## src/rtl/ecliptic_int_to_float.sv

```systemverilog
// Multi-cycle integer to IEEE-754 binary32 converter (FCVT.S.W / FCVT.S.WU).
// Iterative byte-wise normalization followed by a single rounding cycle; req/ack handshake.
module ecliptic_int_to_float #(
   parameter int NORM_STEPS = 4
) (
   input  logic        clk,
   input  logic        rst,
   input  logic [31:0] src,
   input  logic        is_unsigned,
   input  logic [2:0]  rm,
   input  logic        req,
   output logic        busy,
   output logic [31:0] res,
   output logic [4:0]  fflags,
   output logic        ack
);

   localparam int CW = $clog2(NORM_STEPS + 1);

   typedef enum logic [1:0] {
      S_IDLE,
      S_NORM,
      S_ROUND,
      S_DONE
   } state_t;

   typedef enum logic [2:0] {
      RM_RNE = 3'd0,
      RM_RTZ = 3'd1,
      RM_RDN = 3'd2,
      RM_RUP = 3'd3,
      RM_RMM = 3'd4
   } rm_t;

   state_t          r_state;
   state_t          w_state_nxt;
   logic [CW-1:0]   r_cnt;
   logic            r_sign;
   logic [31:0]     r_mant;
   logic [7:0]      r_exp;
   logic [2:0]      r_rm;

   logic            w_neg;
   logic [31:0]     w_mag;
   logic [3:0]      w_lz;
   logic [31:0]     w_mant_norm;
   logic [7:0]      w_exp_norm;
   logic            w_g;
   logic            w_s;
   logic            w_nx;
   logic            w_inc;
   logic [30:0]     w_mag_rnd;
   logic [31:0]     w_res;
   logic [4:0]      w_fflags;

   function automatic logic [2:0] lz8(input logic [7:0] b);
      casez (b)
         8'b1???????: lz8 = 3'd0;
         8'b01??????: lz8 = 3'd1;
         8'b001?????: lz8 = 3'd2;
         8'b0001????: lz8 = 3'd3;
         8'b00001???: lz8 = 3'd4;
         8'b000001??: lz8 = 3'd5;
         8'b0000001?: lz8 = 3'd6;
         default:     lz8 = 3'd7;
      endcase
   endfunction

   assign w_neg = ~is_unsigned & src[31];
   assign w_mag = w_neg ? (~src + 32'd1) : src;

   // A zero top byte takes a full 8-bit step; otherwise shift out its leading zeros.
   assign w_lz        = (r_mant[31:24] == 8'd0) ? 4'd8 : {1'b0, lz8(r_mant[31:24])};
   assign w_mant_norm = r_mant << w_lz;
   assign w_exp_norm  = r_exp - {4'd0, w_lz};

   assign w_g  = r_mant[7];
   assign w_s  = |r_mant[6:0];
   assign w_nx = w_g | w_s;

   always_comb begin
      // NOTE: every always_comb output gets a default first so no path leaves it unassigned and infers a latch.
      w_inc = 1'b0;
      case (rm_t'(r_rm))
         RM_RNE:  w_inc = w_g & (w_s | r_mant[8]);
         RM_RTZ:  w_inc = 1'b0;
         RM_RDN:  w_inc = r_sign & w_nx;
         RM_RUP:  w_inc = ~r_sign & w_nx;
         RM_RMM:  w_inc = w_g;
         default: w_inc = 1'b0;
      endcase
   end

   // Incrementing {exp, frac} as one field lets a mantissa carry bump the exponent.
   assign w_mag_rnd = {r_exp, r_mant[30:8]} + {30'd0, w_inc};

   always_comb begin
      w_res    = {r_sign, w_mag_rnd};
      w_fflags = {4'b0000, w_nx};
      if (r_rm > 3'd4) begin
         w_res    = 32'h7FC0_0000;
         w_fflags = 5'b10000;
      end else if (r_mant == 32'd0) begin
         w_res    = 32'h0000_0000;
         w_fflags = 5'b00000;
      end
   end

   always_comb begin
      w_state_nxt = r_state;
      busy        = (r_state != S_IDLE);
      ack         = (r_state == S_DONE);
      case (r_state)
         S_IDLE:  if (req) w_state_nxt = S_NORM;
         S_NORM:  if (r_cnt == CW'(NORM_STEPS - 1)) w_state_nxt = S_ROUND;
         S_ROUND: w_state_nxt = S_DONE;
         S_DONE:  w_state_nxt = S_IDLE;
         default: w_state_nxt = S_IDLE;
      endcase
   end

   // NOTE: sequential state uses non-blocking assignments so every register samples pre-edge values.
   always_ff @(posedge clk) begin
      if (rst) begin
         r_state <= S_IDLE;
         r_cnt   <= '0;
         res     <= 32'd0;
         fflags  <= 5'd0;
      end else begin
         r_state <= w_state_nxt;
         if (r_state == S_IDLE && req) r_cnt <= '0;
         if (r_state == S_NORM)        r_cnt <= r_cnt + CW'(1);
         if (r_state == S_ROUND) begin
            res    <= w_res;
            fflags <= w_fflags;
         end
      end
   end

   // NOTE: the operand datapath is fully loaded on accept, so it carries no reset.
   always_ff @(posedge clk) begin
      if (r_state == S_IDLE && req) begin
         r_sign <= w_neg;
         r_mant <= w_mag;
         r_exp  <= 8'd158;
         r_rm   <= rm;
      end else if (r_state == S_NORM) begin
         r_mant <= w_mant_norm;
         r_exp  <= w_exp_norm;
      end
   end

endmodule

```

## config.mk

```make
export PLATFORM = ihp-sg13g2
export DESIGN_NAME = ecliptic_int_to_float
export DESIGN_NICKNAME = d
export VERILOG_FILES = /design/src/rtl/ecliptic_int_to_float.sv
export SDC_FILE = /design/constraint.sdc
export NUM_CORES = 1
export LEC_CHECK = 0
export BUFFER_PORTS_ARGS = -buffer_cell sg13g2_buf_2
export CAP_MARGIN = 20
export CORE_MARGIN = 30
export CORE_UTILIZATION = 50
export CTS_CLUSTER_DIAMETER = 50
export CTS_CLUSTER_SIZE = 6
export DETAILED_ROUTE_END_ITERATION = 10
export GPL_TIMING_DRIVEN = 0
export PLACE_DENSITY = 0.7
export SYNTH_ARGS = -nofsm -noshare
export SYNTH_HDL_FRONTEND = slang
export SYNTH_SLANG_ARGS = --single-unit
```

## constraint.sdc

```tcl
create_clock -name clk -period 1.6 [get_ports clk]
set_input_delay 0.16 -clock clk [delete_from_list [all_inputs] [get_ports clk]]
set_output_delay 0.16 -clock clk [all_outputs]
set_load 0.05 [all_outputs]
```

# Word-level counts from Yosys, hierarchy flattened
# Index checks and enable logic that the tools add are counted.
# totals
inputBits	39
romBits	0
elab_cells	62
memories	0
output_inout_bits	39
register_bits	86
ramBits	0
latchBits	0
# classes
muxes	15
eq_ne	15
n_lt_le_gt_ge	1
shift	1
div	0
add_sub_neg	4
multipliers	0
reduce_logical	9
bitwise_logic	9
# ops
operator	n
32-bit two-way mux	5
32-bit by 1-bit adder with 32-bit output, second input constant	1
32-bit logical NOT	1
32-bit inverter	1
32-bit by 4-bit left shift with 32-bit output	1
31-bit by 1-bit adder with 31-bit output	1
3-bit case mux with 7 select lines	1
3-bit by 2-bit == test with 1-bit output, second input constant	3
8-bit logical NOT	1
2-bit case mux with 4 select lines	1
8-bit by 4-bit subtractor with 8-bit output	1
7-bit by 1-bit == test with 1-bit output, second input constant	1
7-bit OR reduction	1
6-bit by 1-bit == test with 1-bit output, second input constant	1
3-bit two-way mux	2
5-bit by 1-bit == test with 1-bit output, second input constant	1
5-bit two-way mux	1
1-bit bitwise AND	4
2-bit by 1-bit == test with 1-bit output, second input constant	2
2-bit == test, second input constant	2
4-bit by 1-bit == test with 1-bit output, second input constant	1
2-bit two-way mux	2
4-bit two-way mux	1
2-bit inequality test, second input constant	2
other kinds (13)	16

# Depth between registers and ports, before layout
# Gate-level depths: netlist of the first run.
# logic_depth
word_depth	7
mapped_depth	12
mapped_depth_nobuf	8

# Least setup slack after synthesis of the first run
# No wires, ideal clock.
# synth_path
kind	input to register
startpoint	input port src[0]
endpoint	register r_mant[14]
setup_slack_ns	0.096
required_time_ns	1.483
setup_ns	0.117
n_path_buf	3
path_stages	11
t_arrival_ns	1.386
path_cell_list	or4_1 -> buf_4 -> or4_1 -> buf_2 -> or3_1 -> buf_1 -> nor3_1 -> a21oi_1 -> xnor2_1 -> o21ai_1 -> a21o_1
# synth_via
elab_chain_cells	4
# synth_rtl
element	line_no	text
from (decl)	8	input logic [31:0] src,
32-bit inverter	70	assign w_mag = w_neg ? (~src + 32'd1) : src;
32-bit by 1-bit adder with 32-bit output	70	
32-bit two-way mux	70	
32-bit two-way mux	142	if (r_state == S_IDLE && req) begin
to (signal assigned)	144	r_mant <= w_mag;
to (signal assigned)	148	r_mant <= w_mant_norm;
to (decl)	39	logic [31:0] r_mant;
# Every way passes these cells.
# A chain may end at the register's enable or synchronous reset.

# Worst setup path in the final report of the first run
# layout_path
startpoint	register r_mant[11]
endpoint	register res[27]
# layout_via
elab_chain_cells	3
elab_cells_between_ends	4
cone_classes	1 x add/sub; 2 x mux; 1 x reduce/logical
# layout_rtl
element	line_no	text
31-bit by 1-bit adder with 31-bit output / 32-bit logical NOT (equally long branches)	95, 103	
32-bit two-way mux (*)	103	end else if (r_mant == 32'd0) begin
32-bit two-way mux (*)	100	if (r_rm > 3'd4) begin
to (signal assigned)	134	res <= w_res;
to (decl)	13	output logic [31:0] res,
# Mark *: on every way between the ends. The rest lies on a longest branch, timed or not.

==> results.md, run 1 <==
* P&R area growth vs syn at 38.0%
* H-tree Lvls at 4
* Netlist Area Pre-Place at 12,000 µm²
* Max_slew headroom at 0.893
* CTS buffer count at 17
* Leak pwr at 550 nW
* Nets@finish at 1,253
* Die W at 215 µm
* Starting Density at 0.513
* # diodes at 0
* Synth top area share at 0.339
* Total core area at 23,400 µm²
* Clk buf depth at 2
* Num ports at 78
* Largest net degree at the start of global routing at 17
* Antenna violations before repair at 0
* WP data required at 1770 ps
* Max Transition Viols Final at 0
* Die area at 46,200 µm²
* Tapcell count at 0
* Clock slew at the register clock pins of the worst setup and hold paths at 30 ps
* Core Util, Final at 0.708
* Root buffer cell: buf_8
* Cell with the most instances after synthesis: o21ai_1
* Total track usage at 0.101
* DRT iter0 DRCs at 840
* First-pass GRT wire length at 51.5 mm
* Worst path arrival time at 1940 ps
* Synth cell count leaders: o21ai_1 (101), nand2_1 (85), dfrbpq_1 (83), nor2_1 (76), a21oi_1 (63)
* MaxCap Viol Count at 0
* Clock skew at 7.82 ps
* Minimum clock period at 1760 ps
* Critical Path Source Type: flop
* Hold Fails Final Rpt at 0
* Unique masters post-synth at 37
* Clk sinks at 83
* Fill count at 1,117
* Synthesized flop and latch total at 83
* Post-Layout Cell Count at 1,225
* Peak supply drop at 14,600 µV
* Detail Placement HPWL at 26.9 mm
* DR vias/cell at 6.60
* Leading area contributor after synthesis: dfrbpq_1
* Overflow after GRT at 0
* TritonCTS clock tree: built
* GP Congestion at 0.542
* FMAX at 0.567 GHz
* Clock Latency Late Sink at 300 ps
* Fin crit share at 1.10
* PD cells at 592 nW/µm²
* Fraction of layout cells with a size suffix above 1 at 0.248
* Vias in the first global route at 7,237
* Post-CTS Hold Fix Bufs at 0
* Seq/Total Area, Yosys at 0.339
* Worst Hold Class: in -> reg
* Die Y at 215 µm
* Drt first pass iters at 5
* Port bufs at 74
* Wl on Metal2 at 16.5 mm
* Fin area at 16,500 µm²
* WS Path Type: reg -> reg
* Crit path max fanout at 8
* Placed Instance Area at 13,700 µm²
* Metal4 wire len at 4.82 mm
* Total power at 0.00980 W
* Area contributors post-synth: dfrbpq_1 (34%), o21ai_1 (7.6%), mux2_1 (5.4%), nand2_1 (5.1%), xnor2_1 (5.0%)
* # placed instances at 1,085
* Tightest Pin Transition at 269 ps
* DRC viols at 0
* Floorplan row count at 40
* CP Capture Type: flop
* Antenna viol nets, final at 0
* Failing checks: fanout limit, setup timing
* Max-fanout violation count at 1
* Worst setup margin at -164 ps
* Status: finished with violations
* # setup viols final at 36
* Synth warn at 1
* Synth Flop Type: dfrbpq_1
* Avg WL per Cell at 30.9 µm
* Drt total wl at 37.8 mm
* RSZ-0062 raised after global routing: true
* Post-synthesis cell count at 869
* Metal3 routed WL at 16.2 mm
* Avg Cell Area, Syn at 13.8 µm²
* Routed vias at 8,081
==> worst max-delay path: stages (launching register included) <==
cell	delay [ps]
dfrbpq_1	170
buf_1	140
buf_4	170
nand4_1	180
nor4_2	180
o21ai_1	160
buf_1	120
buf_2	90
buf_8	70
nor3_2	80
nand2_2	70
xnor2_1	100
o21ai_1	100
==> sequential cells by signal (all words and copies together) (netlist names) <==
register and count:
r_state 2, r_exp 8, res 32, r_rm 3
r_mant 32, r_cnt 3, r_sign 1, fflags 2
==> layer usage <==
layer / global-route usage / vias to the layer above / share of wire
Metal3: 0.162 / 693 / 0.43
Metal1: - / 3700 / -
Metal2: 0.234 / 3615 / 0.43
Metal4: 0.0132 / 73 / 0.13
Metal5: 0.000837 / - / 0.011
==> where the power goes <==
group,internal [W],switching [W]
sequential,0.00321,0.000178
combinational,0.00191,0.00225
clock,0.00152,0.000734
==> worst paths after layout <==
kind | depth (start not counted) | to | slack, ps | start
worst max register to register | 12 | res[27]$_SDFFE_PP0P_ | -160 | r_mant[11]$_DFFE_PP_
worst min register to register | 2 | res[20]$_SDFFE_PP0P_ | 280 | res[20]$_SDFFE_PP0P_
worst max-delay path | 12 | res[27]$_SDFFE_PP0P_ | -160 | r_mant[11]$_DFFE_PP_
worst min-delay path | 2 | r_rm[0]$_DFFE_PP_ | 50 | rm[0]
==> logic make-up after synthesis <==
| logic type | after synthesis | synth area share |
|---|---|---|
| flops | 83 | 0.339 |
| compound gates | 226 | 0.189 |
| buf+inv | 130 | 0.0841 |
| other cells | 2 | 0.00121 |
| simple gates | 321 | 0.236 |
| xor+xnor | 66 | 0.0799 |
| mux | 41 | 0.0704 |
==> cells in the final DEF, fill, tap and decap left out, types with 21 or more instances in the layout <==
cell	n
nand2_1	71
mux2_1	32
xor2_1	25
a21oi_1	47
o21ai_1	101
a221oi_1	25
buf_1	158
a22oi_1	27
nand3_1	29
dfrbpq_1	64
tiehi	83
buf_2	122
nor2_2	21
xnor2_1	41
nor2_1	57
inv_1	48
buf_16	22
buf_8	34
==> area by class of cell <==
| class | count | area, µm² | area share |
|---|---|---|---|
| buffer | 74 | 749 | 0.0453 |
| clock buffer | 17 | 749 | 0.0453 |
| clock inverter | 13 | 70.8 | 0.00428 |
| inverter | 37 | 205 | 0.0124 |
| multi-input combinational | 654 | 7260 | 0.439 |
| sequential | 83 | 4100 | 0.248 |
| tie | 86 | 624 | 0.0377 |
| timing repair buffer | 261 | 2790 | 0.168 |
==> stage by stage <==
stage	TNS, ps	hold slack [ps]	setup slack, ps
finish	-3000	52.1	-164
global route	-6570	28.5	-258
CTS	-74.4	37.5	-34.6
detailed placement	-19520	275	-780
global placement	-6180	272	-453
floorplan	0	276	96.5
==> timing repair <==
action,in CTS,in global routing
pin swaps,44,83
endpoints found under the setup margin,59,67
setup buffers,58,75
resized for setup,123,127
No activity file was read; power rests on OpenSTA's default activity.
==> run 2, diff against run 1 <==
--- a/config.mk
+++ b/config.mk
@@ -5,6 +5,7 @@
 export SDC_FILE = /design/constraint.sdc
 export NUM_CORES = 1
 export LEC_CHECK = 0
+export ABC_AREA = 1
 export BUFFER_PORTS_ARGS = -buffer_cell sg13g2_buf_2
 export CAP_MARGIN = 20
 export CORE_MARGIN = 30
==> constraint.sdc (replaced) <==
create_clock -name clk -period 1.99 [get_ports clk]
set_input_delay 0.199 -clock clk [delete_from_list [all_inputs] [get_ports clk]]
set_output_delay 0.199 -clock clk [all_outputs]
set_load 0.05 [all_outputs]
==> run 2 against run 1 <==
  * Cell area down 6.0%
  * The run still ends with fanout limit, setup timing unresolved
  * Critical endpoint is now res[28]$_SDFFE_PP0P_
  * Worst hold slack improved by 12 ps
  * Fmax fell by 26%
  * Sequential power shrank 13%
  * Worst setup slack lost 230 ps
  * Count of clock-buffer cells in the layout is the same
  * Critical path depth grew 7
==> results.md, run 2 <==
* Hold Fails Final Rpt at 0 (unchanged)
* Failing checks: fanout limit, setup timing (unchanged)
* Clock slew at the register clock pins of the worst setup and hold paths at 30 ps (about the same)
* First-pass GRT wire length at 51.1 mm (was 51.5 mm)
* Comb power frac at 0.472 (was 0.425)
* Post-CTS Hold Fix Bufs at 0 (unchanged)
* Port bufs at 73 (was 74)
* Dpl ws at -733 ps (was -780 ps)
* Antenna viol nets, final at 0 (unchanged)
* Starting Density at 0.511 (was 0.513)
* Hold Slack at 64.4 ps (was 52.1 ps)
* Internal at 0.00567 W (was 0.00664 W)
* Wl on Metal2 at 15.5 mm (was 16.5 mm)
* Max-fanout violation count at 1 (unchanged)
* Routed vias at 7,889 (was 8,081)
* Fill count at 1,148 (was 1,117)
* CTS buffer count at 17 (unchanged)
* Leak pwr at 487 nW (was 550 nW)
* Avg Cell Area, Syn at 12.0 µm² (was 13.8 µm²)
* Total track usage at 0.100 (was 0.101)
* Core Util, Final at 0.707 (was 0.708)
* Minimum clock period at 2380 ps (was 1760 ps)
* # setup viols final at 31 (was 36)
* Total core area at 22,000 µm² (was 23,400 µm²)
* Largest net degree at the start of global routing at 17 (unchanged)
* Metal4 Track Usage GR at 0.00833 (was 0.0132)
* Most common cell after layout, fill and taps aside: buf_1 (unchanged)
* Die area at 44,100 µm² (was 46,200 µm²)
* Avg WL per Cell at 25.5 µm (was 30.9 µm)
* Reg power frac at 0.329 (was 0.345)
* P&R area growth vs syn at 38.4% (was 38.0%)
* Crit path max fanout at 4 (was 8)
* Num ports at 78 (unchanged)
* Metal4 wire len at 2.87 mm (was 4.82 mm)
* Leading area contributor after synthesis: dfrbpq_1 (unchanged)
* Drt total wl at 33.8 mm (was 37.8 mm)
* Synth cell count leaders: nand2_1 (179), a21oi_1 (116), inv_1 (113), nor2_1 (85), dfrbpq_1 (83) (was o21ai_1 (101), nand2_1 (85), dfrbpq_1 (83), nor2_1 (76), a21oi_1 (63))
* GP Congestion at 0.548 (was 0.542)
* Cell with the most instances after synthesis: nand2_1 (was o21ai_1)
* MaxCap Viol Count at 0 (unchanged)
* Critical Path Source Type: flop (unchanged)
* Synth Flop Type: dfrbpq_1 (unchanged)
* Die W at 210 µm (was 215 µm)
* Netlist Area Pre-Place at 11,200 µm² (was 12,000 µm²)
* GRT Max-Usage Layer: Metal2 (unchanged)
* Synthesized flop and latch total at 83 (unchanged)
* Post-synthesis cell count at 937 (was 869)
* Detail Placement HPWL at 24.5 mm (was 26.9 mm)
* Crit. Startpoint: r_sign$_DFFE_PP_ (was r_mant[11]$_DFFE_PP_)
* Metal2 usage in global routing at 0.236 (was 0.234)
* Fraction of layout cells with a size suffix above 1 at 0.195 (was 0.248)
* FMAX at 0.420 GHz (was 0.567 GHz)
* Tapcell count at 0 (unchanged)
* Area contributors post-synth: dfrbpq_1 (36%), nand2_1 (12%), a21oi_1 (9.4%), o21ai_1 (6.0%), nor2_1 (5.5%) (was dfrbpq_1 (34%), o21ai_1 (7.6%), mux2_1 (5.4%), nand2_1 (5.1%), xnor2_1 (5.0%))
* Seq/Total Area, Yosys at 0.362 (was 0.339)
* CP Capture Type: flop (unchanged)
* TritonCTS clock tree: built (unchanged)
* Sw Ratio at 0.367 (was 0.323)
* Root buffer cell: buf_8 (unchanged)
* P_sw at 0.00329 W (was 0.00316 W)
* Synth top area share at 0.362 (was 0.339)
* DR vias/cell at 5.96 (was 6.60)
* Clock skew at 12.0 ps (was 7.82 ps)
* Reg-to-reg critical path startpoint: r_sign$_DFFE_PP_ (was r_mant[11]$_DFFE_PP_)
* Clock power share at 0.200 (was 0.230)
* Status: finished with violations (unchanged)
* PD cells at 575 nW/µm² (was 592 nW/µm²)
* H-tree Lvls at 4 (unchanged)
* Metal3 routed WL at 15.4 mm (was 16.2 mm)
* Most frequent cells in the layout: buf_1 (218), nand2_1 (151), inv_1 (108) (was buf_1 (158), buf_2 (122), o21ai_1 (101))
* Clock Latency Late Sink at 300 ps (about the same)
* Max_slew headroom at 0.866 (was 0.893)
* Drt first pass iters at 5 (unchanged)
* Fin crit share at 1.20 (was 1.10)
* Peak supply drop at 24,800 µV (was 14,600 µV)
* Vias in the first global route at 7,825 (was 7,237)
* Worst Hold Class: in -> reg (unchanged)
* Overflow after GRT at 0 (unchanged)
* Max Transition Viols Final at 0 (unchanged)
* Worst path arrival time at 2550 ps (was 1940 ps)
* Synth warn at 1 (unchanged)
* RSZ-0062 raised after global routing: true (unchanged)
* Largest regs: r_mant x32, res x32, r_exp x8 (unchanged)
* Worst setup margin at -389 ps (was -164 ps)
* Clk sinks at 83 (unchanged)
* GR Util Metal3 at 0.164 (was 0.162)
* DRC viols at 0 (unchanged)
* Hold wc startpoint: rst (was rm[0])
* Unique masters post-synth at 31 (was 37)
* WP data required at 2160 ps (was 1770 ps)
* DRT iter0 DRCs at 507 (was 840)
* WS Path Type: reg -> reg (unchanged)
* Floorplan row count at 39 (was 40)
* # diodes at 0 (unchanged)
* Nets@finish at 1,351 (was 1,253)
* Tightest Pin Transition at 336 ps (was 269 ps)
* Die Y at 210 µm (was 215 µm)
* Clk buf depth at 2 (unchanged)
* Antenna violations before repair at 0 (unchanged)
## run 2: area by class of cell
cell class,instances,area (µm²),area share
Buffer,54,483,0.0310
Inverter,116,684,0.0440
Sequential cell,83,4090,0.263
Timing Repair Buffer,277,2480,0.159
Clock inverter,13,70.8,0.00455
Multi-Input combinational cell,677,6380,0.410
Tie cell,86,624,0.0401
Clock buffer,17,749,0.0482
## run 2: per-stage QoR
step / area (µm²) / total power [W] / setup TNS, ps / cells
global placement: 12500 / 0.00594 / -19600 / 1094
global route: 15600 / 0.00939 / -11040 / 1323
finish: 15600 / 0.00895 / -5980 / 1323
floorplan: 11900 / 0.00511 / -1960 / 1021
detailed placement: 12900 / 0.00607 / -23750 / 1144
CTS: 15100 / 0.00824 / -2920 / 1325
## run 2: final timing paths
path / to / slack (ps) / cells after the start
worst max register to register: res[28]$_SDFFE_PP0P_ / -390 / 19
worst min-delay path: res[16]$_SDFFE_PP0P_ / 60 / 2
worst min register to register: res[9]$_SDFFE_PP0P_ / 300 / 2
worst max-delay path: res[28]$_SDFFE_PP0P_ / -390 / 19
## run 2: repair_timing
item | 4_1_cts | 5_1_grt
pin swaps | 41 | 77
resized for setup | 73 | 83
hold endpoints to repair | 0 | 0
setup endpoints to repair | 55 | 52
setup buffers | 162 | 61
## run 2: logic make-up (layout without fill, tap and decap cells)
family | Yosys count | in the layout | synth area share
AOI/OAI and AO/OA | 234 | 234 | 0.203
xor gates and xnor gates | 11 | 11 | 0.0142
buffers and inverters | 175 | 477 | 0.0968
DFF | 83 | 83 | 0.362
muxes | 6 | 6 | 0.00968
other | 2 | 86 | 0.00129
and+or+nand+nor | 426 | 426 | 0.313
## run 2: metal layers
layer	share of wire	vias to the layer above
Metal4	0.085	5
Metal5	0.0019	-
Metal2	0.46	3603
Metal3	0.46	419
Metal1	-	3862
## run 2: critical path, stage by stage (launching register included)
cell,delay [ps]
dfrbpq_2,200
xnor2_1,110
nor3_2,120
nand2_2,80
nand2_2,40
nand4_1,130
buf_1,120
nor3_2,90
nand4_1,180
nor3_2,130
nand4_1,120
buf_4,110
nor3_2,90
nand4_1,120
buf_4,110
nor3_2,140
nand2_2,90
nand2_2,50
nand3_1,120
a21oi_1,100
## run 2: power by group through the flow
stage | clock [W] | combinational (W) | sequential (W)
2_1_floorplan | 0 | 0.00225 | 0.00286
3_3_place_gp | 0 | 0.00303 | 0.00291
3_5_place_dp | 0 | 0.00315 | 0.00292
4_1_cts | 0.00181 | 0.00349 | 0.00294
5_1_grt | 0.00188 | 0.00454 | 0.00297
6_report | 0.00179 | 0.00422 | 0.00294
==> run 3, diff against run 2 <==
--- a/config.mk
+++ b/config.mk
@@ -9,12 +9,13 @@
 export BUFFER_PORTS_ARGS = -buffer_cell sg13g2_buf_2
 export CAP_MARGIN = 20
 export CORE_MARGIN = 30
-export CORE_UTILIZATION = 50
+export CORE_UTILIZATION = 60
 export CTS_CLUSTER_DIAMETER = 50
 export CTS_CLUSTER_SIZE = 6
 export DETAILED_ROUTE_END_ITERATION = 10
 export GPL_TIMING_DRIVEN = 0
-export PLACE_DENSITY = 0.7
+export MAX_ROUTING_LAYER = Metal4
+export PLACE_DENSITY = 0.83
 export SYNTH_ARGS = -nofsm -noshare
 export SYNTH_HDL_FRONTEND = slang
 export SYNTH_SLANG_ARGS = --single-unit
==> run 3 against run 2 <==
  * Sequential power about the same
  * The run still ends with fanout limit, setup timing unresolved
  * Core utilization increased by 9.9 points
  * Largest power group unchanged
  * Sequential share of layout area increased by 1.1 points
  * Worst hold slack got worse by 12 ps
  * Fmax increased by 1.2%
  * Final cell count decreased by 0.76%
  * Count of clock-buffer cells in the layout unchanged
  * Global-route usage increased by 5.6 points
==> results.md, run 3 (same netlist as run 2, synthesis figures left out) <==
* Status: finished with violations (unchanged)
* Failing checks: fanout limit, setup timing (unchanged)
* Drt first pass iters at 5 (unchanged)
* Hold Fails Final Rpt at 0 (unchanged)
* Fill count at 822 (was 1,148)
* Worst Hold Class: in -> reg (unchanged)
* H-tree Lvls at 4 (unchanged)
* Max-fanout violation count at 1 (unchanged)
* Crit. Startpoint: r_mant[6]$_DFFE_PP_ (was r_sign$_DFFE_PP_)
* Critical Path Source Type: flop (unchanged)
* Most common cell after layout, fill and taps aside: buf_1 (unchanged)
* Buf/Inv on CP at 2 (was 3)
* Fraction of layout cells with a size suffix above 1 at 0.188 (was 0.195)
* Leak pwr at 312 nW (was 487 nW)
* Hold Slack at 52.4 ps (was 64.4 ps)
* P&R area growth vs syn at 33.0% (was 38.4%)
* DRT iter0 DRCs at 745 (was 507)
* Fin crit share at 1.18 (was 1.20)
* Floorplan row count at 36 (was 39)
* Peak supply drop at 26,700 µV (was 24,800 µV)
* TritonCTS clock tree: built (unchanged)
* CTS buffer count at 17 (unchanged)
* MaxCap Viol Count at 0 (unchanged)
* Nets@finish at 1,341 (was 1,351)
* Multi-input logic area at 6350 µm² (was 6380 µm²)
* Drt total wl at 33.3 mm (was 33.8 mm)
* WS Path Type: reg -> reg (unchanged)
* Most frequent cells in the layout: buf_1 (210), nand2_1 (153), inv_1 (113) (was buf_1 (218), nand2_1 (151), inv_1 (108))
* DR vias/cell at 6.15 (was 5.96)
* Reg-to-reg critical path startpoint: r_mant[6]$_DFFE_PP_ (was r_sign$_DFFE_PP_)
* Worst path slowest cell: dfrbpq_2 (unchanged)
* Sequential cell area at 4090 µm² (about the same)
* Minimum clock period at 2350 ps (was 2380 ps)
* Tapcell count at 0 (unchanged)
* Crit-path max cell delay at 200 ps (about the same)
* Clock Latency Late Sink at 340 ps (was 300 ps)
* # diodes at 0 (unchanged)
* Clk sinks at 83 (unchanged)
* Avg WL per Cell at 25.3 µm (was 25.5 µm)
* Cell mode on critical path: nand2_2 (was nor3_2)
* CP cell instances: nor2_1 > nand2_1 > nor2_2 > nand2_2 > nand2_2 > nand2_2 > nand4_1 > nor3_2 > buf_1 > nand4_1 > nor3_2 > nand4_1 > nor3_2 > nand4_1 > buf_1 > nor2_2 > nand3_1 > nand2_1 > nand2_2 > nand2_2 > a21oi_2 (was xnor2_1 > nor3_2 > nand2_2 > nand2_2 > nand4_1 > buf_1 > nor3_2 > nand4_1 > nor3_2 > nand4_1 > buf_4 > nor3_2 > nand4_1 > buf_4 > nor3_2 > nand2_2 > nand2_2 > nand3_1 > a21oi_1)
* Starting Density at 0.606 (was 0.511)
* Placed Instance Area at 12,900 µm² (unchanged)
* Fin area at 15,000 µm² (was 15,600 µm²)
* Crit path max fanout at 3 (was 4)
* GP Congestion at 0.670 (was 0.548)
* Detail Placement HPWL at 23.7 mm (was 24.5 mm)
* Dpl ws at -742 ps (was -733 ps)
* Cell family with most CP delay: simple AND/OR/NAND/NOR gates (unchanged)
* Overflow after GRT at 0 (unchanged)
* Max Transition Viols Final at 0 (unchanged)
* # setup viols final at 32 (was 31)
* Total track usage at 0.156 (was 0.100)
* Die W at 197 µm (was 210 µm)
* Num ports at 78 (unchanged)
* Antenna violations before repair at 0 (unchanged)
* Die Y at 197 µm (was 210 µm)
* Total power at 0.00784 W (was 0.00895 W)
* Hold wc startpoint: rm[2] (was rst)
* Worst path arrival time at 2570 ps (was 2550 ps)
* Clk buf depth at 2 (unchanged)
* CP Capture Type: flop (unchanged)
* Clock skew at 7.07 ps (was 12.0 ps)
* WP data required at 2200 ps (was 2160 ps)
* Root buffer cell: buf_4 (was buf_8)
* Port bufs at 73 (unchanged)
* Tightest Pin Transition at 342 ps (was 336 ps)
* Clock slew at the register clock pins of the worst setup and hold paths at 40 ps (was 30 ps)
* Vias in the first global route at 7,868 (was 7,825)
* Max_slew headroom at 0.864 (was 0.866)
* Routed vias at 8,076 (was 7,889)
* Die area at 38,800 µm² (was 44,100 µm²)
* RSZ-0062 raised after global routing: true (unchanged)
* Total core area at 18,600 µm² (was 22,000 µm²)
* Largest regs: r_mant x32, res x32, r_exp x8 (unchanged)
* DRC viols at 0 (unchanged)
* Largest net degree at the start of global routing at 17 (unchanged)
* PD cells at 524 nW/µm² (was 575 nW/µm²)
* Antenna viol nets, final at 0 (unchanged)
* Worst setup margin at -360 ps (was -389 ps)
* FMAX at 0.425 GHz (was 0.420 GHz)
* First-pass GRT wire length at 50.9 mm (was 51.1 mm)
-- run 3: path summary, 6_finish.rpt --
| path | to | slack (ps) | cells past startpoint |
|---|---|---|---|
| min reg2reg | res[7]$_SDFFE_PP0P_ | 300 | 2 |
| max reg2reg | res[30]$_SDFFE_PP0P_ | -360 | 21 |
| min | r_rm[2]$_DFFE_PP_ | 50 | 2 |
| max | res[30]$_SDFFE_PP0P_ | -360 | 21 |
-- run 3: through the flow --
step,setup TNS (ps),util,instances
after CTS,-3180,0.793,1320
after global routing,-12430,0.806,1313
final,-5990,0.806,1313
after global placement,-17460,0.675,1094
after detailed placement,-23290,0.694,1144
after floorplan,-1960,-,1021
-- run 3: worst register-to-register path, stage delays in order (launching register included) --
cell and delay (ps):
dfrbpq_2 200, nor2_1 40, nand2_1 40, nor2_2 60, nand2_2 50, nand2_2 60, nand2_2 40, nand4_1 140
nor3_2 110, buf_1 100, nand4_1 170, nor3_2 130, nand4_1 180, nor3_2 130, nand4_1 190, buf_1 130
nor2_2 70, nand3_1 110, nand2_1 90, nand2_2 70, nand2_2 50, a21oi_2 60
-- run 3: cell type report --
class | count | area share
clock inverter | 13 | 0.00473
tie | 86 | 0.0417
clock buffer | 17 | 0.0262
buffer | 55 | 0.0305
multi-input combinational | 677 | 0.425
timing repair buffer | 266 | 0.154
inverter | 116 | 0.0449
sequential | 83 | 0.274
-- run 3: report_power, final --
part	switching (W)	internal, W
Sequential	0.000218	0.00273
Clock	0.000466	0.000626
Combinational	0.00238	0.00142
Total	0.00306	0.00478
-- run 3: timing repair --
item                       in CTS  in global routing
pin swaps                      57                 78
gates resized for setup        65                 74
setup buffers                 155                 48
gates cloned                    0                  0
setup endpoints to repair      55                 53
hold buffers                    1                  0
hold endpoints to repair        1                  0
-- run 3: layer usage --
layer	part of all wire	track usage	routed length, µm	up-vias
Metal1	-	-	-	3834
Metal5	0	-	0	-
Metal4	0.11	0.0147	3610	0
Metal2	0.44	0.265	14700	3662
Metal3	0.45	0.181	15000	580
